The PDK used here is IHP SG13G2 with a modified .lib file: the timing, capacitance and power values were changed, while the .lef, .gds and wire RC files are unchanged. All results below are for the modified .lib, and differ from what the original PDK gives.

### src/rtl/vend_pkg.sv
// Shared definitions for the vending machine change path.
// Holds the coin values, the default item price and the change sequencer's
// state encoding. The encoding is fixed so that the numeric state seen on the
// debug port stays stable between builds.
package vend_pkg;

    localparam int PRICE_DEFAULT = 30;
    localparam int DIME_CENTS    = 10;
    localparam int NICKEL_CENTS  = 5;

    typedef enum logic [2:0] {
        S_IDLE    = 3'd0,
        S_CALC    = 3'd1,
        S_EJ_DIME = 3'd2,
        S_WT_DIME = 3'd3,
        S_EJ_NICK = 3'd4,
        S_WT_NICK = 3'd5,
        S_DONE    = 3'd6,
        S_JAM     = 3'd7
    } chg_state_t;

endpackage

### src/rtl/coin_hopper_if.sv
// One coin hopper channel: eject pulse, ack wait timer and inventory counter.
// Ports:
//   clk, reset      clock / asynchronous active-high reset
//   eject_en        sequencer is in the eject state for this coin
//   wait_en         sequencer is waiting for this coin's ack
//   ack             hopper sensor: one coin left the chute
//   restock_en      load the inventory from restock_val
//   restock_hold    blocks restock while any coin ack is outstanding
//   restock_val     new inventory value
//   eject           1-cycle release pulse to the hopper
//   ack_seen        ack accepted while waiting
//   timed_out       last waiting cycle passed without an ack
//   inv             current inventory
// Handshake: eject is high for one cycle; the coin is then owed until ack is
// seen during wait_en. Acks outside wait_en are ignored and never touch inv.
module coin_hopper_if #(
    parameter int INV_W   = 8,
    parameter int TIMEOUT = 255
) (
    input  logic             clk,
    input  logic             reset,
    input  logic             eject_en,
    input  logic             wait_en,
    input  logic             ack,
    input  logic             restock_en,
    input  logic             restock_hold,
    input  logic [INV_W-1:0] restock_val,
    output logic             eject,
    output logic             ack_seen,
    output logic             timed_out,
    output logic [INV_W-1:0] inv
);

    localparam int TW = $clog2(TIMEOUT + 1);

    logic [TW-1:0]    timer_q, timer_d;
    logic [INV_W-1:0] inv_q, inv_d;

    assign eject     = eject_en;
    assign ack_seen  = wait_en & ack;
    // TIMEOUT waiting cycles in a row without an ack declare a jam.
    assign timed_out = wait_en & ~ack & (timer_q == TW'(TIMEOUT - 1));
    assign inv       = inv_q;

    always_comb begin
        timer_d = timer_q;
        if (eject_en) begin
            timer_d = '0;
        end else if (wait_en && !ack && !timed_out) begin
            timer_d = timer_q + 1'b1;
        end
    end

    // An ack wins over a same-cycle restock; restock_hold covers that case too
    // since acks are only accepted while waiting.
    always_comb begin
        inv_d = inv_q;
        if (ack_seen) begin
            if (inv_q != '0) begin
                inv_d = inv_q - 1'b1;
            end
        end else if (restock_en && !restock_hold) begin
            inv_d = restock_val;
        end
    end

    always_ff @(posedge clk or posedge reset) begin
        if (reset) begin
            timer_q <= '0;
            inv_q   <= '0;
        end else begin
            timer_q <= timer_d;
            inv_q   <= inv_d;
        end
    end

endmodule

### src/rtl/change_dispense_ctrl.sv
// Change path sequencer for the vending machine.
// On vend/refund it snapshots credit, computes change owed, splits it into
// dimes first then nickels, and pays out one coin at a time through two
// coin_hopper_if channels. Vends that cannot be paid out exactly are refused.
// Ports:
//   clk, reset                 clock / asynchronous active-high reset
//   vend_req, refund_req       1-cycle customer requests (only taken in IDLE)
//   credit                     inserted credit in cents
//   dime_ack, nickel_ack       hopper sensors
//   restock_en/_dimes/_nick    inventory load
//   dime_eject, nickel_eject   1-cycle coin release pulses
//   vend_ok, vend_denied       vend outcome pulses
//   credit_clear               acceptor zeroes its credit
//   busy, done, jam            status (jam is sticky until reset)
//   exact_only                 too few coins to guarantee change
//   state_dbg                  current sequencer state (vend_pkg::chg_state_t)
module change_dispense_ctrl
    import vend_pkg::*;
#(
    parameter int PRICE   = PRICE_DEFAULT,
    parameter int N       = 6,
    parameter int INV_W   = 8,
    parameter int TIMEOUT = 255
) (
    input  logic             clk,
    input  logic             reset,
    input  logic             vend_req,
    input  logic             refund_req,
    input  logic [N-1:0]     credit,
    input  logic             dime_ack,
    input  logic             nickel_ack,
    input  logic             restock_en,
    input  logic [INV_W-1:0] restock_dimes,
    input  logic [INV_W-1:0] restock_nick,
    output logic             dime_eject,
    output logic             nickel_eject,
    output logic             vend_ok,
    output logic             vend_denied,
    output logic             credit_clear,
    output logic             busy,
    output logic             done,
    output logic             jam,
    output logic             exact_only,
    output logic [2:0]       state_dbg
);

    localparam int DW = N - 3;                   // dime count: change/10 fits
    localparam int NW = N - 2;                   // nickel count: change/5 when no dimes
    localparam int AW = (N > INV_W) ? N : INV_W; // common width for change arithmetic

    chg_state_t    state_q, state_d;
    logic [N-1:0]  change_q, change_d;
    logic          is_vend_q, is_vend_d;
    logic [DW-1:0] dcnt_q, dcnt_d;
    logic [NW-1:0] ncnt_q, ncnt_d;

    logic [INV_W-1:0] dime_inv, nick_inv;
    logic dime_go, dime_wait, dime_seen, dime_to;
    logic nick_go, nick_wait, nick_seen, nick_to;
    logic wait_any;

    logic [AW-1:0] d_full, d_sel, rem, n_full, n_sel;
    logic          short_nick;

    assign dime_go   = (state_q == S_EJ_DIME);
    assign dime_wait = (state_q == S_WT_DIME);
    assign nick_go   = (state_q == S_EJ_NICK);
    assign nick_wait = (state_q == S_WT_NICK);
    assign wait_any  = dime_wait | nick_wait;

    coin_hopper_if #(.INV_W(INV_W), .TIMEOUT(TIMEOUT)) u_dime (
        .clk(clk), .reset(reset), .eject_en(dime_go), .wait_en(dime_wait),
        .ack(dime_ack), .restock_en(restock_en), .restock_hold(wait_any),
        .restock_val(restock_dimes), .eject(dime_eject), .ack_seen(dime_seen),
        .timed_out(dime_to), .inv(dime_inv)
    );

    coin_hopper_if #(.INV_W(INV_W), .TIMEOUT(TIMEOUT)) u_nick (
        .clk(clk), .reset(reset), .eject_en(nick_go), .wait_en(nick_wait),
        .ack(nickel_ack), .restock_en(restock_en), .restock_hold(wait_any),
        .restock_val(restock_nick), .eject(nickel_eject), .ack_seen(nick_seen),
        .timed_out(nick_to), .inv(nick_inv)
    );

    // Dimes first, limited by stock; the rest in nickels. change%5 is dropped.
    always_comb begin
        d_full     = AW'(change_q) / AW'(DIME_CENTS);
        d_sel      = (AW'(dime_inv) < d_full) ? AW'(dime_inv) : d_full;
        rem        = AW'(change_q) - d_sel * AW'(DIME_CENTS);
        n_full     = rem / AW'(NICKEL_CENTS);
        short_nick = n_full > AW'(nick_inv);
        n_sel      = short_nick ? AW'(nick_inv) : n_full;
    end

    always_comb begin
        state_d      = state_q;
        change_d     = change_q;
        is_vend_d    = is_vend_q;
        dcnt_d       = dcnt_q;
        ncnt_d       = ncnt_q;
        vend_ok      = 1'b0;
        vend_denied  = 1'b0;
        credit_clear = 1'b0;
        done         = 1'b0;
        case (state_q)
            S_IDLE: begin
                if (vend_req && credit >= N'(PRICE)) begin
                    change_d  = credit - N'(PRICE);
                    is_vend_d = 1'b1;
                    state_d   = S_CALC;
                end else begin
                    // A short vend is refused here; a simultaneous refund still runs.
                    vend_denied = vend_req;
                    if (refund_req) begin
                        change_d  = credit;
                        is_vend_d = 1'b0;
                        state_d   = S_CALC;
                    end
                end
            end
            S_CALC: begin
                if (is_vend_q && short_nick) begin
                    vend_denied = 1'b1;
                    state_d     = S_IDLE;
                end else begin
                    vend_ok      = is_vend_q;
                    credit_clear = 1'b1;
                    dcnt_d       = DW'(d_sel);
                    ncnt_d       = NW'(n_sel);
                    if (d_sel != '0)      state_d = S_EJ_DIME;
                    else if (n_sel != '0) state_d = S_EJ_NICK;
                    else                  state_d = S_DONE;
                end
            end
            S_EJ_DIME: state_d = S_WT_DIME;
            S_WT_DIME: begin
                if (dime_seen) begin
                    dcnt_d = dcnt_q - DW'(1);
                    if (dcnt_q > DW'(1))   state_d = S_EJ_DIME;
                    else if (ncnt_q != '0) state_d = S_EJ_NICK;
                    else                   state_d = S_DONE;
                end else if (dime_to) begin
                    state_d = S_JAM;
                end
            end
            S_EJ_NICK: state_d = S_WT_NICK;
            S_WT_NICK: begin
                if (nick_seen) begin
                    ncnt_d = ncnt_q - NW'(1);
                    if (ncnt_q > NW'(1)) state_d = S_EJ_NICK;
                    else                 state_d = S_DONE;
                end else if (nick_to) begin
                    state_d = S_JAM;
                end
            end
            S_DONE: begin
                done    = 1'b1;
                state_d = S_IDLE;
            end
            S_JAM:   state_d = S_JAM;
            default: state_d = S_IDLE;
        endcase
    end

    always_ff @(posedge clk or posedge reset) begin
        if (reset) begin
            state_q   <= S_IDLE;
            change_q  <= '0;
            is_vend_q <= 1'b0;
            dcnt_q    <= '0;
            ncnt_q    <= '0;
        end else begin
            state_q   <= state_d;
            change_q  <= change_d;
            is_vend_q <= is_vend_d;
            dcnt_q    <= dcnt_d;
            ncnt_q    <= ncnt_d;
        end
    end

    assign busy       = (state_q != S_IDLE);
    assign jam        = (state_q == S_JAM);
    assign exact_only = (dime_inv == '0) || (nick_inv < INV_W'(2));
    assign state_dbg  = state_q;

endmodule

### config.mk
export PLATFORM = ihp-sg13g2
export DESIGN_NAME = change_dispense_ctrl
export DESIGN_NICKNAME = d
export VERILOG_FILES = /design/src/rtl/vend_pkg.sv /design/src/rtl/coin_hopper_if.sv /design/src/rtl/change_dispense_ctrl.sv
export SDC_FILE = /design/constraint.sdc
export NUM_CORES = 1
export LEC_CHECK = 0
export ABC_CLOCK_PERIOD_IN_PS = 16250
export BUFFER_PORTS_ARGS = -buffer_cell sg13g2_buf_1
export CORE_ASPECT_RATIO = 0.8
export CORE_MARGIN = 22
export CORE_UTILIZATION = 48
export DETAILED_ROUTE_END_ITERATION = 16
export LIB_FILES = /design/modified/sg13g2_stdcell_typ_1p20V_25C.lib
export PLACE_DENSITY = 0.67
export SLEW_MARGIN = 20
export SYNTH_ARGS = -nofsm -noshare
export SYNTH_HDL_FRONTEND = slang
export SYNTH_SLANG_ARGS = --single-unit
export TNS_END_PERCENT = 100
### constraint.sdc
create_clock -name clk -period 16.25 [get_ports clk]
set_input_delay 0 -clock clk [delete_from_list [all_inputs] [get_ports clk]]
set_output_delay 0 -clock clk [all_outputs]
set_load 0.005 [all_outputs]
### ihp-sg13g2_excerpts/config.mk
# Some lines of ihp-sg13g2/config.mk
# The design's config.mk overrides what is set with ?=.
export DONT_USE_CELLS += \
sg13g2_lgcp_1 \
sg13g2_sighold \
sg13g2_slgcp_1 \
sg13g2_dfrbp_2
export CORE_MARGIN ?= 17.5
export PLACE_DENSITY ?= 0.65
export MIN_ROUTING_LAYER    ?= Metal2
export MAX_ROUTING_LAYER    ?= Metal5
### ihp-sg13g2_excerpts/tech.lef
# Some lines of ihp-sg13g2/lef/sg13g2_tech.lef
LAYER Metal2
  TYPE ROUTING ;
  DIRECTION VERTICAL ;
  PITCH 0.48 ;
  WIDTH 0.20 ;
END Metal2
LAYER Metal3
  TYPE ROUTING ;
  DIRECTION HORIZONTAL ;
  PITCH 0.42 ;
  WIDTH 0.20 ;
END Metal3
LAYER Metal4
  TYPE ROUTING ;
  DIRECTION VERTICAL ;
  PITCH 0.48 ;
  WIDTH 0.20 ;
END Metal4
LAYER Metal5
  TYPE ROUTING ;
  DIRECTION HORIZONTAL ;
  PITCH 0.42 ;
  WIDTH 0.20 ;
END Metal5
# Some lines of ihp-sg13g2/lef/sg13g2_stdcell.lef
SITE CoreSite
  CLASS CORE ;
  SIZE 0.48 BY 3.78 ;
END CoreSite
### ihp-sg13g2_excerpts/setRC.tcl
# Some lines of ihp-sg13g2/setRC.tcl
# Resistance in kohm and capacitance in pF, per um of wire. Final timing uses extracted values instead.
set_layer_rc -layer Metal2 -resistance 2.53519E-03 -capacitance 1.69121E-04
set_layer_rc -layer Metal3 -resistance 1.54329E-03 -capacitance 1.82832E-04
set_layer_rc -layer Metal4 -resistance 6.31424E-04 -capacitance 1.66454E-04
set_layer_rc -layer Metal5 -resistance 6.84051E-04 -capacitance 8.57431E-05
set_wire_rc -signal -resistance 2.07259E-03 -capacitance 1.73072E-04
set_wire_rc -clock -resistance 2.48603E-03 -capacitance 1.44812E-04
### ihp-sg13g2_excerpts/modified/cells.lib
/* Modified .lib (not the original IHP SG13G2 values) */
/* An excerpt, not the whole library; the values are the modified ones that the flow read. Cells:
   for some kinds of gate, the type with the most total area after synthesis. It also covers part of
   the worst setup path after synthesis. Delay tables are given for some arcs of that path, cut to
   the rows and columns near its slews and loads. Of an arc's conditions, only those that set its
   delay on the path are kept. Further tables are examples, with their first few index points only.
   Everything else is left out. */
/* /design/modified/sg13g2_stdcell_typ_1p20V_25C.lib (modified) */
library (sg13g2_stdcell_typ_1p20V_25C) {
  delay_model : table_lookup;
  capacitive_load_unit (1,pf);
  leakage_power_unit : "1pW";
  time_unit : "1ns";
  voltage_unit : "1V";
  input_threshold_pct_fall : 50;
  input_threshold_pct_rise : 50;
  nom_voltage : 1.2;
  output_threshold_pct_fall : 50;
  output_threshold_pct_rise : 50;
  slew_lower_threshold_pct_fall : 20;
  slew_lower_threshold_pct_rise : 20;
  slew_upper_threshold_pct_fall : 80;
  slew_upper_threshold_pct_rise : 80;
  power_lut_template (POWER_7x7ds1) {
    variable_1 : input_transition_time;
    variable_2 : total_output_net_capacitance;
  }
  lu_table_template (TIMING_DELAY_7x7ds1) {
    variable_1 : input_net_transition;
    variable_2 : total_output_net_capacitance;
  }
  power_lut_template (passive_POWER_7x1ds1) {
    variable_1 : input_transition_time;
  }
  cell (sg13g2_a21oi_1) {
    area : 9.072;
    cell_leakage_power : 138.517;
    pin (Y) {
      direction : "output";
      function : "!((A1*A2)+B1)";
      max_capacitance : 0.3;
      internal_power () {
        related_pin : "B1";
        rise_power (POWER_7x7ds1) {
          index_1 ("0.0186, 0.0966");
          index_2 ("0.001, 0.0234, 0.039");
          values ( \
            "0.00130082, 0.00156036, 0.00153642", \
            "0.00126634, 0.00141601, 0.00144387" \
          );
        }
      }
    }
    pin (A1) {
      direction : "input";
      capacitance : 0.00400851;
      rise_capacitance : 0.00397127;
      fall_capacitance : 0.00404575;
    }
    pin (A2) {
      direction : "input";
      capacitance : 0.00405582;
      rise_capacitance : 0.00411744;
      fall_capacitance : 0.0039942;
    }
    pin (B1) {
      direction : "input";
      capacitance : 0.00382813;
      rise_capacitance : 0.0039219;
      fall_capacitance : 0.00373436;
    }
  }
  cell (sg13g2_a221oi_1) {
    area : 14.5152;
    pin (Y) {
      direction : "output";
      function : "!((A1*A2)+(B1*B2)+C1)";
      max_capacitance : 0.3;
      timing () {
        related_pin : "B1";
        timing_sense : negative_unate;
        timing_type : combinational;
        when : "(A1 * !A2 * B2 * !C1)";
        cell_fall (TIMING_DELAY_7x7ds1) {
          index_1 ("0.0186, 0.0966, 0.174, 0.3294");
          index_2 ("0.001, 0.0234, 0.039");
          values ( \
            "0.0754029, 0.231896, 0.338212", \
            "0.127438, 0.301731, 0.408778", \
            "0.160561, 0.363363, 0.475949", \
            "0.206697, 0.461548, 0.591888" \
          );
        }
      }
    }
    pin (A1) {
      direction : "input";
      capacitance : 0.00394551;
      rise_capacitance : 0.00391186;
      fall_capacitance : 0.00397916;
    }
    pin (A2) {
      direction : "input";
      capacitance : 0.00399329;
      rise_capacitance : 0.00405751;
      fall_capacitance : 0.00392907;
    }
    pin (B1) {
      direction : "input";
      capacitance : 0.00388962;
      rise_capacitance : 0.00387856;
      fall_capacitance : 0.00390069;
    }
    pin (B2) {
      direction : "input";
      capacitance : 0.00401738;
      rise_capacitance : 0.00410338;
      fall_capacitance : 0.0039314;
    }
    pin (C1) {
      direction : "input";
      capacitance : 0.00379835;
      rise_capacitance : 0.00390138;
      fall_capacitance : 0.00369531;
    }
  }
  cell (sg13g2_and2_1) {
    area : 9.072;
    cell_leakage_power : 127.977;
    pin (X) {
      direction : "output";
      function : "(A*B)";
      max_capacitance : 0.3;
      timing () {
        related_pin : "A";
        timing_sense : positive_unate;
        timing_type : combinational;
        cell_rise (TIMING_DELAY_7x7ds1) {
          index_1 ("0.0186, 0.0966, 0.174");
          index_2 ("0.001, 0.0234");
          values ( \
            "0.0961314, 0.195869", \
            "0.142806, 0.243955", \
            "0.173436, 0.275783" \
          );
        }
      }
    }
    pin (A) {
      direction : "input";
      capacitance : 0.00383927;
      rise_capacitance : 0.003842;
      fall_capacitance : 0.00383652;
    }
    pin (B) {
      direction : "input";
      capacitance : 0.00382954;
      rise_capacitance : 0.00391014;
      fall_capacitance : 0.00374894;
    }
  }
  cell (sg13g2_buf_2) {
    area : 9.072;
    pin (X) {
      direction : "output";
      function : "A";
      max_capacitance : 0.6;
      timing () {
        related_pin : "A";
        timing_sense : positive_unate;
        timing_type : combinational;
        cell_rise (TIMING_DELAY_7x7ds1) {
          index_1 ("0.174, 0.3294");
          index_2 ("0.001, 0.0468");
          values ( \
            "0.180131, 0.291356", \
            "0.233772, 0.351467" \
          );
        }
      }
    }
    pin (A) {
      direction : "input";
      capacitance : 0.0028288;
      rise_capacitance : 0.00287604;
      fall_capacitance : 0.00278156;
    }
  }
  cell (sg13g2_buf_8) {
    area : 23.5872;
    cell_leakage_power : 768.886;
    pin (X) {
      direction : "output";
      function : "A";
      max_capacitance : 2.4;
    }
    pin (A) {
      direction : "input";
      capacitance : 0.00925104;
      rise_capacitance : 0.00940556;
      fall_capacitance : 0.00909654;
    }
  }
  cell (sg13g2_dfrbpq_1) {
    area : 48.9888;
    cell_leakage_power : 479.885;
    pin (Q) {
      direction : "output";
      function : "IQ";
      max_capacitance : 0.3;
      timing () {
        related_pin : "CLK";
        timing_sense : non_unate;
        timing_type : rising_edge;
        cell_fall (TIMING_DELAY_7x7ds1) {
          index_1 ("0.0186, 0.0966");
          index_2 ("0.001, 0.0234");
          values ( \
            "0.152742, 0.207027", \
            "0.189975, 0.244384" \
          );
        }
      }
    }
    pin (CLK) {
      direction : "input";
      capacitance : 0.00426531;
      rise_capacitance : 0.0045728;
      fall_capacitance : 0.00390656;
      internal_power () {
        rise_power (passive_POWER_7x1ds1) {
          index_1 ("0.0186, 0.0966");
          values ( \
            "0.00618621, 0.00596988" \
          );
        }
      }
    }
    pin (D) {
      direction : "input";
      capacitance : 0.00218621;
      rise_capacitance : 0.00217068;
      fall_capacitance : 0.00220177;
    }
    pin (RESET_B) {
      direction : "input";
      capacitance : 0.00783346;
      rise_capacitance : 0.00784875;
      fall_capacitance : 0.00782071;
    }
    ff (IQ,IQN) {
      clear : "RESET_B'";
      clocked_on : "CLK";
      next_state : "D";
    }
  }
  cell (sg13g2_inv_1) {
    area : 5.4432;
    cell_leakage_power : 76.8639;
    pin (Y) {
      direction : "output";
      function : "!(A)";
      max_capacitance : 0.3;
      timing () {
        related_pin : "A";
        timing_sense : negative_unate;
        timing_type : combinational;
        cell_rise (TIMING_DELAY_7x7ds1) {
          index_1 ("0.0186, 0.0966, 0.174");
          index_2 ("0.001, 0.0234, 0.039");
          values ( \
            "0.0269398, 0.111215, 0.167859", \
            "0.0521818, 0.166866, 0.225768", \
            "0.0647917, 0.210949, 0.27672" \
          );
        }
      }
    }
    pin (A) {
      direction : "input";
      capacitance : 0.00298215;
      rise_capacitance : 0.00303597;
      fall_capacitance : 0.00292834;
    }
  }
  cell (sg13g2_mux2_1) {
    area : 18.144;
    cell_leakage_power : 219.242;
    pin (X) {
      direction : "output";
      function : "(!S*A0)+(S*A1)";
      max_capacitance : 0.3;
    }
    pin (A0) {
      direction : "input";
      capacitance : 0.00311422;
      rise_capacitance : 0.00316177;
      fall_capacitance : 0.00306665;
    }
    pin (A1) {
      direction : "input";
      capacitance : 0.00323076;
      rise_capacitance : 0.00327813;
      fall_capacitance : 0.0031834;
    }
    pin (S) {
      direction : "input";
      capacitance : 0.00565635;
      rise_capacitance : 0.00570818;
      fall_capacitance : 0.00560451;
    }
  }
  cell (sg13g2_mux2_2) {
    area : 19.9584;
    pin (X) {
      direction : "output";
      function : "(!S*A0)+(S*A1)";
      max_capacitance : 0.6;
      timing () {
        related_pin : "S";
        timing_sense : positive_unate;
        timing_type : combinational;
        when : "(!A0 * A1)";
        cell_fall (TIMING_DELAY_7x7ds1) {
          index_1 ("0.0186, 0.0966, 0.174");
          index_2 ("0.001, 0.0468");
          values ( \
            "0.11901, 0.19145", \
            "0.147918, 0.220352", \
            "0.170183, 0.243586" \
          );
        }
      }
    }
    pin (A0) {
      direction : "input";
      capacitance : 0.00310473;
      rise_capacitance : 0.00314894;
      fall_capacitance : 0.00306051;
    }
    pin (A1) {
      direction : "input";
      capacitance : 0.0032203;
      rise_capacitance : 0.00326467;
      fall_capacitance : 0.00317594;
    }
    pin (S) {
      direction : "input";
      capacitance : 0.00564724;
      rise_capacitance : 0.00569923;
      fall_capacitance : 0.00559524;
    }
  }
  cell (sg13g2_nand2_1) {
    area : 7.2576;
    cell_leakage_power : 125.931;
    pin (Y) {
      direction : "output";
      function : "!(A*B)";
      max_capacitance : 0.3;
      timing () {
        related_pin : "A";
        timing_sense : negative_unate;
        timing_type : combinational;
        cell_rise (TIMING_DELAY_7x7ds1) {
          index_1 ("0.0186, 0.0966, 0.174");
          index_2 ("0.001, 0.0234, 0.039");
          values ( \
            "0.0215821, 0.0825173, 0.123591", \
            "0.0415203, 0.123037, 0.165576", \
            "0.0514703, 0.155143, 0.202762" \
          );
        }
      }
    }
    pin (A) {
      direction : "input";
      capacitance : 0.00438661;
      rise_capacitance : 0.00445001;
      fall_capacitance : 0.00432321;
    }
    pin (B) {
      direction : "input";
      capacitance : 0.00452674;
      rise_capacitance : 0.00470597;
      fall_capacitance : 0.0043475;
    }
  }
  cell (sg13g2_nor2_1) {
    area : 7.2576;
    cell_leakage_power : 145.945;
    pin (Y) {
      direction : "output";
      function : "!(A+B)";
      max_capacitance : 0.3;
    }
    pin (A) {
      direction : "input";
      capacitance : 0.00383126;
      rise_capacitance : 0.00379535;
      fall_capacitance : 0.00386717;
    }
    pin (B) {
      direction : "input";
      capacitance : 0.00367802;
      rise_capacitance : 0.00377089;
      fall_capacitance : 0.00358513;
    }
  }
  cell (sg13g2_nor2b_1) {
    area : 9.072;
    pin (Y) {
      direction : "output";
      function : "!(A+!B_N)";
      max_capacitance : 0.3;
      timing () {
        related_pin : "B_N";
        timing_sense : positive_unate;
        timing_type : combinational;
        cell_fall (TIMING_DELAY_7x7ds1) {
          index_1 ("0.0186, 0.0966");
          index_2 ("0.001, 0.0234");
          values ( \
            "0.0872145, 0.16712", \
            "0.136639, 0.218293" \
          );
        }
      }
    }
    pin (A) {
      direction : "input";
      capacitance : 0.00368358;
      rise_capacitance : 0.0037767;
      fall_capacitance : 0.00359047;
    }
    pin (B_N) {
      direction : "input";
      capacitance : 0.00285507;
      rise_capacitance : 0.00289312;
      fall_capacitance : 0.00281703;
    }
  }
  cell (sg13g2_o21ai_1) {
    area : 9.072;
    cell_leakage_power : 216.554;
    pin (Y) {
      direction : "output";
      function : "!((A1+A2)*B1)";
      max_capacitance : 0.3;
      timing () {
        related_pin : "A1";
        timing_sense : negative_unate;
        timing_type : combinational;
        cell_rise (TIMING_DELAY_7x7ds1) {
          index_1 ("0.0186, 0.0966");
          index_2 ("0.001, 0.0234");
          values ( \
            "0.114967, 0.384638", \
            "0.163999, 0.440375" \
          );
        }
      }
      internal_power () {
        related_pin : "B1";
        rise_power (POWER_7x7ds1) {
          index_1 ("0.0186, 0.0966, 0.174");
          index_2 ("0.001, 0.0234");
          values ( \
            "0.00110473, 0.00143974", \
            "0.00100468, 0.00128577", \
            "0.00110141, 0.00119141" \
          );
        }
      }
    }
    pin (A1) {
      direction : "input";
      capacitance : 0.003911;
      rise_capacitance : 0.00401845;
      fall_capacitance : 0.00380355;
    }
    pin (A2) {
      direction : "input";
      capacitance : 0.0038751;
      rise_capacitance : 0.00409195;
      fall_capacitance : 0.00365825;
    }
    pin (B1) {
      direction : "input";
      capacitance : 0.00372317;
      rise_capacitance : 0.00382756;
      fall_capacitance : 0.00361878;
    }
  }
  cell (sg13g2_or2_1) {
    area : 9.072;
    cell_leakage_power : 216.003;
    pin (X) {
      direction : "output";
      function : "(A+B)";
      max_capacitance : 0.3;
    }
    pin (A) {
      direction : "input";
      capacitance : 0.00311063;
      rise_capacitance : 0.00309872;
      fall_capacitance : 0.00312252;
    }
    pin (B) {
      direction : "input";
      capacitance : 0.00289437;
      rise_capacitance : 0.00295969;
      fall_capacitance : 0.00282904;
    }
  }
  cell (sg13g2_or3_2) {
    area : 14.5152;
    pin (X) {
      direction : "output";
      function : "(A+B+C)";
      max_capacitance : 0.6;
      timing () {
        related_pin : "A";
        timing_sense : positive_unate;
        timing_type : combinational;
        cell_rise (TIMING_DELAY_7x7ds1) {
          index_1 ("0.3294, 0.6408");
          index_2 ("0.001, 0.0468");
          values ( \
            "0.248874, 0.351761", \
            "0.334833, 0.448311" \
          );
        }
      }
    }
    pin (A) {
      direction : "input";
      capacitance : 0.00325797;
      rise_capacitance : 0.00326841;
      fall_capacitance : 0.00324751;
    }
    pin (B) {
      direction : "input";
      capacitance : 0.00317714;
      rise_capacitance : 0.00322098;
      fall_capacitance : 0.0031333;
    }
    pin (C) {
      direction : "input";
      capacitance : 0.00301985;
      rise_capacitance : 0.0031437;
      fall_capacitance : 0.00289601;
    }
  }
  cell (sg13g2_xnor2_1) {
    area : 14.5152;
    cell_leakage_power : 225.93;
    pin (Y) {
      direction : "output";
      function : "!(A^B)";
      max_capacitance : 0.3;
      timing () {
        related_pin : "A";
        timing_sense : non_unate;
        timing_type : combinational;
        cell_rise (TIMING_DELAY_7x7ds1) {
          index_1 ("0.0186, 0.0966, 0.174");
          index_2 ("0.001, 0.0234");
          values ( \
            "0.0538521, 0.184551", \
            "0.0811184, 0.216397", \
            "0.0980567, 0.243903" \
          );
        }
      }
    }
    pin (A) {
      direction : "input";
      capacitance : 0.00758942;
      rise_capacitance : 0.00763422;
      fall_capacitance : 0.00754461;
    }
    pin (B) {
      direction : "input";
      capacitance : 0.00686922;
      rise_capacitance : 0.00689797;
      fall_capacitance : 0.00684046;
    }
  }
}
# results with the modified .lib
Word level (Yosys, flattened, before mapping)
Index checks and enable logic that the tools add are counted.
{"block": "totals", "mem_bits_rw": 0, "ff_bits": 49, "latch_bits": 0, "input_bits": 29, "mem_count": 0, "word_cells": 129, "out_inout_bits": 12, "romBits": 0}
{"block": "op_classes", "bitwise_logic": 9, "n_reduce_logical": 34, "mul": 1, "shift": 0, "n_div": 2, "eq_ne": 17, "add_sub_neg": 8, "n_mux": 43, "order_cmp": 6}
{"op": "$mux 8", "count": 12}
{"op": "$mux 3", "count": 11}
{"op": "$reduce_bool 8->1", "count": 4}
{"op": "$pmux 3 s8", "count": 1}
{"op": "$add 8x1->8 const B", "count": 2}
{"op": "$eq 8x8->1 const B", "count": 2}
{"op": "$sub 8x1->8 const B", "count": 2}
{"op": "$reduce_bool 2->1", "count": 7}
{"op": "$eq 3x3->1 const B", "count": 4}
{"op": "$mux 6", "count": 2}
{"op": "$mux 1", "count": 9}
{"op": "$reduce_and 3->1", "count": 3}
{"op": "$div 6x4->8 const B", "count": 1}
{"op": "$div 8x3->8 const B", "count": 1}
{"op": "$gt 8x8->1", "count": 1}
{"op": "$logic_not 8->1", "count": 1}
{"op": "$lt 8x2->1 const B", "count": 1}
{"op": "$lt 8x8->1", "count": 1}
{"op": "$mul 8x3->7 const B", "count": 1}
{"op": "$mux 4", "count": 2}
{"op": "$ne 2x1->1 const B", "count": 4}
{"op": "$pmux 4 s2", "count": 1}
{"op": "$sub 6x8->8", "count": 1}
{"op": "$logic_and 1x1->1", "count": 7}
{"op": "23 further kinds", "count": 39}

Longest topological paths before layout
{"block": "logic_depth", "depth_word": 13, "depth_mapped": 22, "ltp_nobuf": 16}

Modules after synthesis
Synthesis repeated with hierarchy kept, for this count alone.
{"block": "hier_totals", "hier_cells": 609, "area_unflattened_um2": 7873.7}
{"module": "change_dispense_ctrl", "seq_area_each_um2": 832.8, "area_per_inst_um2": 4637.2, "instances": 1, "cells_per_inst": 401}
{"module": "coin_hopper_if", "seq_area_each_um2": 783.8, "area_per_inst_um2": 1618.3, "instances": 2, "cells_per_inst": 104}

Least setup slack after synthesis
OpenSTA, ideal clock, no wires.
{"block": "synth_path", "path_kind": "reg-to-reg", "start": "register change_q[5]", "end": "register ncnt_q[1]", "arrival_ps": 4976, "required_time_ps": 16089, "n_path_buf": 5, "stages_incl_launch_ff": 22, "period_less_slack_ps": 5137, "setup_ps": 161, "setup_slack_ps": 11113, "cell_sequence": "dfrbpq_1 > buf_8 > nor2b_1 > o21ai_1 > a22oi_1 > nor3_1 > or3_1 > buf_8 > o21ai_1 > buf_8 > a21o_1 > a221oi_1 > buf_2 > a221oi_1 > a221oi_1 > a221oi_1 > nor4_1 > or3_2 > a21oi_2 > buf_8 > mux2_2 > a221oi_1"}
{"block": "synth_between", "elab_chain_cells": 10, "word_cells_on_any_way": 13, "classes_between": "add/sub (1); mul (1); div (2); order compare (2); eq/ne (1); mux (4); reduce/logical (2)"}
{"item": "from (decl)", "line_no": "change_dispense_ctrl.sv:52", "source": "logic [N-1:0] change_q, change_d;"}
{"item": "from (signal assigned)", "line_no": "change_dispense_ctrl.sv:174", "source": "change_q <= change_d;"}
{"item": "$div 6x4->8", "line_no": "change_dispense_ctrl.sv:87", "source": "d_full = AW'(change_q) / AW'(DIME_CENTS);"}
{"item": "$lt 8x8->1", "line_no": "change_dispense_ctrl.sv:88", "source": "d_sel = (AW'(dime_inv) < d_full) ? AW'(dime_inv) : d_full;"}
{"item": "$mux 8", "line_no": "change_dispense_ctrl.sv:88"}
{"item": "$mul 8x3->7", "line_no": "change_dispense_ctrl.sv:89", "source": "rem = AW'(change_q) - d_sel * AW'(DIME_CENTS);"}
{"item": "$sub 6x8->8 (*)", "line_no": "change_dispense_ctrl.sv:89"}
{"item": "$div 8x3->8 (*)", "line_no": "change_dispense_ctrl.sv:90", "source": "n_full = rem / AW'(NICKEL_CENTS);"}
{"item": "$gt 8x8->1", "line_no": "change_dispense_ctrl.sv:91", "source": "short_nick = n_full > AW'(nick_inv);"}
{"item": "$mux 8 / $logic_and 1x1->1 (equally long branches)", "line_no": "change_dispense_ctrl.sv:92, change_dispense_ctrl.sv:122"}
{"item": "$mux 4 / $ne 2x2->1 (equally long branches)"}
{"item": "$pmux 4 s2 / $reduce_and 3->1 (equally long branches)"}
{"item": "to (signal assigned)", "line_no": "change_dispense_ctrl.sv:177", "source": "ncnt_q <= ncnt_d;"}
{"item": "to (decl)", "line_no": "change_dispense_ctrl.sv:55", "source": "logic [NW-1:0] ncnt_q, ncnt_d;"}
Every way passes the cells marked *; elsewhere a longest branch is shown, timed or not. The select of a mux whose other input is x is not followed.
A chain may end at the register's enable or synchronous reset.

Worst setup path in the final report
{"block": "layout_path", "start": "register change_q[5]", "end": "output port credit_clear"}
{"block": "layout_between", "elab_chain_cells": 10}
{"item": "$div 6x4->8", "line_no": "change_dispense_ctrl.sv:87"}
{"item": "$lt 8x8->1", "line_no": "change_dispense_ctrl.sv:88"}
{"item": "$mux 8", "line_no": "change_dispense_ctrl.sv:88"}
{"item": "$mul 8x3->7", "line_no": "change_dispense_ctrl.sv:89"}
{"item": "$sub 6x8->8 (*)", "line_no": "change_dispense_ctrl.sv:89"}
{"item": "$div 8x3->8 (*)", "line_no": "change_dispense_ctrl.sv:90"}
{"item": "$gt 8x8->1 (*)", "line_no": "change_dispense_ctrl.sv:91"}
{"item": "$logic_and 1x1->1 (*)", "line_no": "change_dispense_ctrl.sv:122", "source": "if (is_vend_q && short_nick) begin"}
{"item": "$mux 1 (*)", "line_no": "change_dispense_ctrl.sv:122"}
{"item": "$mux 1 (*)", "line_no": "change_dispense_ctrl.sv:105", "source": "case (state_q)"}
{"item": "to (decl)", "line_no": "change_dispense_ctrl.sv:39", "source": "output logic credit_clear,"}
Every way passes the cells marked *; elsewhere a longest branch is shown, timed or not.

Use of the excerpt's cells after synthesis
{"lib_cell": "dfrbpq_1", "count": 49, "total_area_um2": 2400.5}
{"lib_cell": "o21ai_1", "count": 53, "total_area_um2": 480.8}
{"lib_cell": "a21oi_1", "count": 45, "total_area_um2": 408.2}
{"lib_cell": "nor2_1", "count": 55, "total_area_um2": 399.2}
{"lib_cell": "nand2_1", "count": 46, "total_area_um2": 333.8}
{"lib_cell": "buf_8", "count": 14, "total_area_um2": 330.2}
{"lib_cell": "a221oi_1", "count": 19, "total_area_um2": 275.8}
{"lib_cell": "xnor2_1", "count": 14, "total_area_um2": 203.2}
{"lib_cell": "and2_1", "count": 19, "total_area_um2": 172.4}
{"lib_cell": "inv_1", "count": 29, "total_area_um2": 157.9}
{"lib_cell": "mux2_1", "count": 8, "total_area_um2": 145.2}
{"lib_cell": "nor2b_1", "count": 12, "total_area_um2": 108.9}
{"lib_cell": "or2_1", "count": 8, "total_area_um2": 72.6}
{"lib_cell": "mux2_2", "count": 3, "total_area_um2": 59.9}
{"lib_cell": "or3_2", "count": 4, "total_area_um2": 58.1}
{"lib_cell": "buf_2", "count": 4, "total_area_um2": 36.3}
{"lib_cell": "other types (22)", "count": 178, "total_area_um2": 1942.7}
{"lib_cell": "all cells", "count": 560, "total_area_um2": 7585.5}

Worst setup path after synthesis, arc by arc
OpenSTA, ideal clock, no wires.
{"block": "synth_launch", "path_kind": "reg-to-reg", "launch_clock_arrival_ns": 0.0000}
{"lib_cell": "dfrbpq_1", "arc": "CLK to Q", "edge_in_out": "rise to fall", "input_transition_ns": 0.0000, "fanout": 1, "load_pF": 0.0091, "cell_delay_ns": 0.1635}
{"lib_cell": "buf_8", "arc": "A to X", "edge_in_out": "fall to fall", "input_transition_ns": 0.0373, "fanout": 6, "load_pF": 0.0254, "cell_delay_ns": 0.1233}
{"lib_cell": "nor2b_1", "arc": "B_N to Y", "edge_in_out": "fall to fall", "input_transition_ns": 0.0393, "fanout": 1, "load_pF": 0.0038, "cell_delay_ns": 0.1104}
{"lib_cell": "o21ai_1", "arc": "A1 to Y", "edge_in_out": "fall to rise", "input_transition_ns": 0.0395, "fanout": 5, "load_pF": 0.0192, "cell_delay_ns": 0.3489}
{"lib_cell": "a22oi_1", "arc": "A2 to Y", "edge_in_out": "rise to fall", "input_transition_ns": 0.3824, "fanout": 4, "load_pF": 0.0175, "cell_delay_ns": 0.4014}
{"lib_cell": "nor3_1", "arc": "C to Y", "edge_in_out": "fall to rise", "input_transition_ns": 0.2797, "fanout": 3, "load_pF": 0.0106, "cell_delay_ns": 0.3205}
{"lib_cell": "or3_1", "arc": "C to X", "edge_in_out": "rise to rise", "input_transition_ns": 0.2997, "fanout": 1, "load_pF": 0.0094, "cell_delay_ns": 0.2134}
{"lib_cell": "buf_8", "arc": "A to X", "edge_in_out": "rise to rise", "input_transition_ns": 0.0718, "fanout": 4, "load_pF": 0.0195, "cell_delay_ns": 0.1362}
{"lib_cell": "o21ai_1", "arc": "A1 to Y", "edge_in_out": "rise to fall", "input_transition_ns": 0.0394, "fanout": 1, "load_pF": 0.0091, "cell_delay_ns": 0.1525}
{"lib_cell": "buf_8", "arc": "A to X", "edge_in_out": "fall to fall", "input_transition_ns": 0.1744, "fanout": 10, "load_pF": 0.0397, "cell_delay_ns": 0.2132}
{"lib_cell": "a21o_1", "arc": "A1 to X", "edge_in_out": "fall to fall", "input_transition_ns": 0.0554, "fanout": 2, "load_pF": 0.0083, "cell_delay_ns": 0.2094}
{"lib_cell": "a221oi_1", "arc": "B2 to Y", "edge_in_out": "fall to rise", "input_transition_ns": 0.0728, "fanout": 1, "load_pF": 0.0029, "cell_delay_ns": 0.2380}
{"lib_cell": "buf_2", "arc": "A to X", "edge_in_out": "rise to rise", "input_transition_ns": 0.1782, "fanout": 6, "load_pF": 0.0238, "cell_delay_ns": 0.2371}
{"lib_cell": "a221oi_1", "arc": "B1 to Y", "edge_in_out": "rise to fall", "input_transition_ns": 0.0981, "fanout": 1, "load_pF": 0.0039, "cell_delay_ns": 0.1510}
{"lib_cell": "a221oi_1", "arc": "B2 to Y", "edge_in_out": "fall to rise", "input_transition_ns": 0.1659, "fanout": 2, "load_pF": 0.0075, "cell_delay_ns": 0.3544}
{"lib_cell": "a221oi_1", "arc": "B1 to Y", "edge_in_out": "rise to fall", "input_transition_ns": 0.2812, "fanout": 2, "load_pF": 0.0076, "cell_delay_ns": 0.2630}
{"lib_cell": "nor4_1", "arc": "C to Y", "edge_in_out": "fall to rise", "input_transition_ns": 0.2127, "fanout": 3, "load_pF": 0.0108, "cell_delay_ns": 0.3968}
{"lib_cell": "or3_2", "arc": "A to X", "edge_in_out": "rise to rise", "input_transition_ns": 0.3745, "fanout": 4, "load_pF": 0.0209, "cell_delay_ns": 0.3066}
{"lib_cell": "a21oi_2", "arc": "A2 to Y", "edge_in_out": "rise to fall", "input_transition_ns": 0.0843, "fanout": 4, "load_pF": 0.0195, "cell_delay_ns": 0.1760}
{"lib_cell": "buf_8", "arc": "A to X", "edge_in_out": "fall to fall", "input_transition_ns": 0.1383, "fanout": 10, "load_pF": 0.0450, "cell_delay_ns": 0.1982}
{"lib_cell": "mux2_2", "arc": "S to X", "edge_in_out": "fall to fall", "input_transition_ns": 0.0557, "fanout": 1, "load_pF": 0.0037, "cell_delay_ns": 0.1370}
{"lib_cell": "a221oi_1", "arc": "C1 to Y", "edge_in_out": "fall to rise", "input_transition_ns": 0.0361, "fanout": 1, "load_pF": 0.0022, "cell_delay_ns": 0.1254}
{"block": "synth_path_end", "arrival_ns": 4.9762, "required_time_ns": 16.0894, "setup_slack_ns": 11.1132}

# results with the modified .lib
==> results <==
- The routed length on Metal3 is 7.82 mm.
- The worst-margin pin slew is 0.770 ns.
- Along the worst path, the maximum fanout reaches 8.
- The final-report setup violation count is 0.
- At the placement stage, the worst setup path has a slack of 9.38 ns.
- The tree is rooted in a buf_8.
- Synthesis inferred 49 register bits.
- The design received a total of 0 well taps at floorplan.
- For this run, the number of Yosys warnings is 1.
- In the post-route analysis, the smallest setup slack over all paths is 9.08 ns.
- The placeable core area is 15,400 µm².
- The launch instance of the worst register-to-register path is change_q[5].
- The largest net degree at the start of global routing is 9.
- The initial utilization of the core area, before any placement, comes to 0.494.
- The number of hold buffers added after CTS was 6.
- The number of distinct library cell variants in the gate-level netlist after synthesis is 38.
- The classification of the worst setup path is reg -> out.
- The remaining antenna violation count after routing is 0.
- Setup repair after global routing left no endpoint under its margin.
- The post-layout minimum cycle time is 7.17 ns.
- Static timing analysis puts the maximum clock frequency at 140 MHz.
- The final layout contains 636 nets.
- Measured against its own limit, the worst slew margin works out to 0.693.
- The later pin in the worst-skew pair is clocked with a latency of 0.30 ns.
- The clock-pin slew reported for the worst setup and hold paths after clock tree synthesis is 0.06 ns.
- The global route total overflow is 0.
- The number of nets in the synthesized netlist is 589.
- The dominant register cell in the synthesized netlist is dfrbpq_1.
- The internal reg-to-reg setup slack is 9.10 ns.
- The instance count of the mapped netlist is 560.
- Using the TritonRoute via totals, the vias-per-cell ratio works out to 6.88.
- The count of pins over their slew limit is 0.
- The fraction of layout instances using a drive strength above 1 is 0.0572.
- At the worst endpoint, the required time is 16.25 ns.
- Across the run, the number of max-cap violations was 0.
- The post-CTS repair timing setup buffer count is 0.
- The worst hold path cell count is 3.
- The residual DRC count is 0.
- The full die area is 28,900 µm².
- The first detailed-routing pass took 4 iterations.
- The post-synthesis sequential area ratio is 0.316.
- The die boundary height is 156 µm.
- Once the clock tree was built, the resizer swapped 0 gates to a different size.
- The type of the most critical hold path is in -> reg.
- The congestion estimate from routability-driven global placement came to 0.544.
- On the final layout, the worst clock skew is 0.00806 ns.
- The clock sink count is 49.
- The deepest level of the CTS H-tree is 3.
- In the final routing, the length of wire on Metal2 measures 7.44 mm.
- The die extent in x is 185 µm.
- The worst reg-to-reg path cell count is 19.
- The sort of element at the start of the critical path is a register.
- The via count of the first global-routing pass is 4,158.
- The half-perimeter wire length after detailed placement is 12.6 mm.
- The Metal4 wirelength from detailed routing is 533 µm.
- The buffer levels on the longest clock path is 2.
- The cell area reported after detailed placement is 7520 µm².
- The end of the worst register-to-register path is ncnt_q[0].
- The CTS tree is built.
- The total length of routed wires is 15.8 mm.
- The initial antenna violation count is 0.
- The count of pins on the block boundary is 41.
- The top cell types in the final layout, fill and taps aside, are buf_1 (71), nor2_1 (55), o21ai_1 (53).
- The final number of hold-violating endpoints is 0.
- At the worst endpoint, the arrival time is 7.17 ns.
- The average footprint of a synthesized cell is 13.5 µm².
- The total global routing track utilization is 0.0741.
- The first global-routing pass estimated 25.3 mm of wire.
- The number of cell rows is 29.
- For hold timing, the worst endpoint is u_dime.inv[5].
- For the final routed database, the setup TNS stands at 0 ns.
- The number of buffers added by the clock tree synthesis step is 9.
- The routed layout has 4,211 vias.
- 0 antenna diodes ended up in the layout.
- The ratio of final minimum period to clock period is 0.441.
- After routing the design area is 7930 µm².
- The fraction of the core area covered by cells at the end of the flow is 0.516.
- After the first detailed-routing iteration, the DRC count stood at 357.
- The growth of design area from synthesis to finish is 4.52%.
- After detailed routing, the average wire length per cell comes to 25.8 µm.
- After synthesis the cells add up to 7590 µm².
- The start point of the worst min-delay path is restock_dimes[5].
- In this run the tool buffered the top-level ports with 40 buffer cells.
- The library cell used most frequently in the layout, excluding fill and tap cells, is buf_1.
- The max-fanout violation count came to 0.
- STA classifies the critical path endpoint as an output pin.
- The flow ran to the end, and the final reports show no timing, DRC or antenna violations.
## how the worst max path moves through the flow
stage	start	end	slack (ns)	depth (start not counted)
5_1_grt	change_q[5]	credit_clear	8.70	18
3_3_place_gp	change_q[5]	ncnt_q[0]	9.74	19
6_report	change_q[5]	credit_clear	9.08	18
2_1_floorplan	change_q[5]	ncnt_q[1]	11.11	21
4_1_cts	change_q[5]	credit_clear	9.31	18
3_5_place_dp	change_q[5]	ncnt_q[0]	9.38	19
## state kept, by name, summed over array words and instances, names as in the netlist
| signal | count |
|---|---|
| u_dime.inv | 8 |
| state_dbg | 3 |
| dcnt_q | 3 |
| change_q | 6 |
| u_nick.inv | 8 |
| ncnt_q | 4 |
| u_nick.timer_q | 8 |
| u_dime.timer_q | 8 |
| is_vend_q | 1 |
## cell families after synthesis
group | synth area share
and+or+nand+nor | 0.305
AOI/OAI and AO/OA | 0.207
buffers and inverters | 0.0997
DFF | 0.316
xor gates and xnor gates | 0.0440
muxes | 0.0270
## critical path: stages (launching register included)
cell,delay [ns]
dfrbpq_1,0.28
buf_1,0.32
nor2b_1,0.37
nor3_1,0.14
a221oi_1,0.47
o21ai_1,0.23
a221oi_1,0.62
buf_1,0.39
nor2_1,0.26
a21o_1,0.29
a221oi_1,0.70
a221oi_1,0.38
a221oi_1,0.50
a221oi_1,0.35
nor4_1,0.47
or3_2,0.34
a21oi_2,0.21
buf_1,0.32
buf_1,0.21
## cell type report
| class | count | area [µm²] |
|---|---|---|
| Clock buffer | 16 | 314 |
| Fill cell | 906 | 7440 |
| Inverter | 31 | 172 |
| Multi-Input combinational cell | 439 | 4430 |
| Sequential cell | 49 | 2400 |
| Timing Repair Buffer | 77 | 613 |
## Yosys cell counts (11+ instances only)
library cell,instances,share of area
nor2_1,55,0.053
o21ai_1,53,0.063
dfrbpq_1,49,0.32
nand2_1,46,0.044
a21oi_1,45,0.054
inv_1,29,0.021
nor3_1,29,0.035
a21o_1,19,0.032
a221oi_1,19,0.036
and2_1,19,0.023
nand3_1,17,0.020
buf_1,16,0.015
a22oi_1,14,0.020
buf_8,14,0.044
xnor2_1,14,0.027
nand4_1,13,0.019
nor2b_1,12,0.014
nor4_1,11,0.016
## routing by layer
layer   share of wire  track usage
Metal5        0.00038            0
Metal2           0.47        0.170
Metal4          0.034            0
Metal3           0.49        0.131
## metrics by stage
step,hold WS [ns],cells
2_1_floorplan,0.108,560
6_report,0.0203,612
3_3_place_gp,0.208,590
4_1_cts,0.0162,612
5_1_grt,0.0331,612
3_5_place_dp,0.224,590
Power is not shown: default switching activity piles up to over one toggle a cycle in this logic, so the estimate is an artifact.
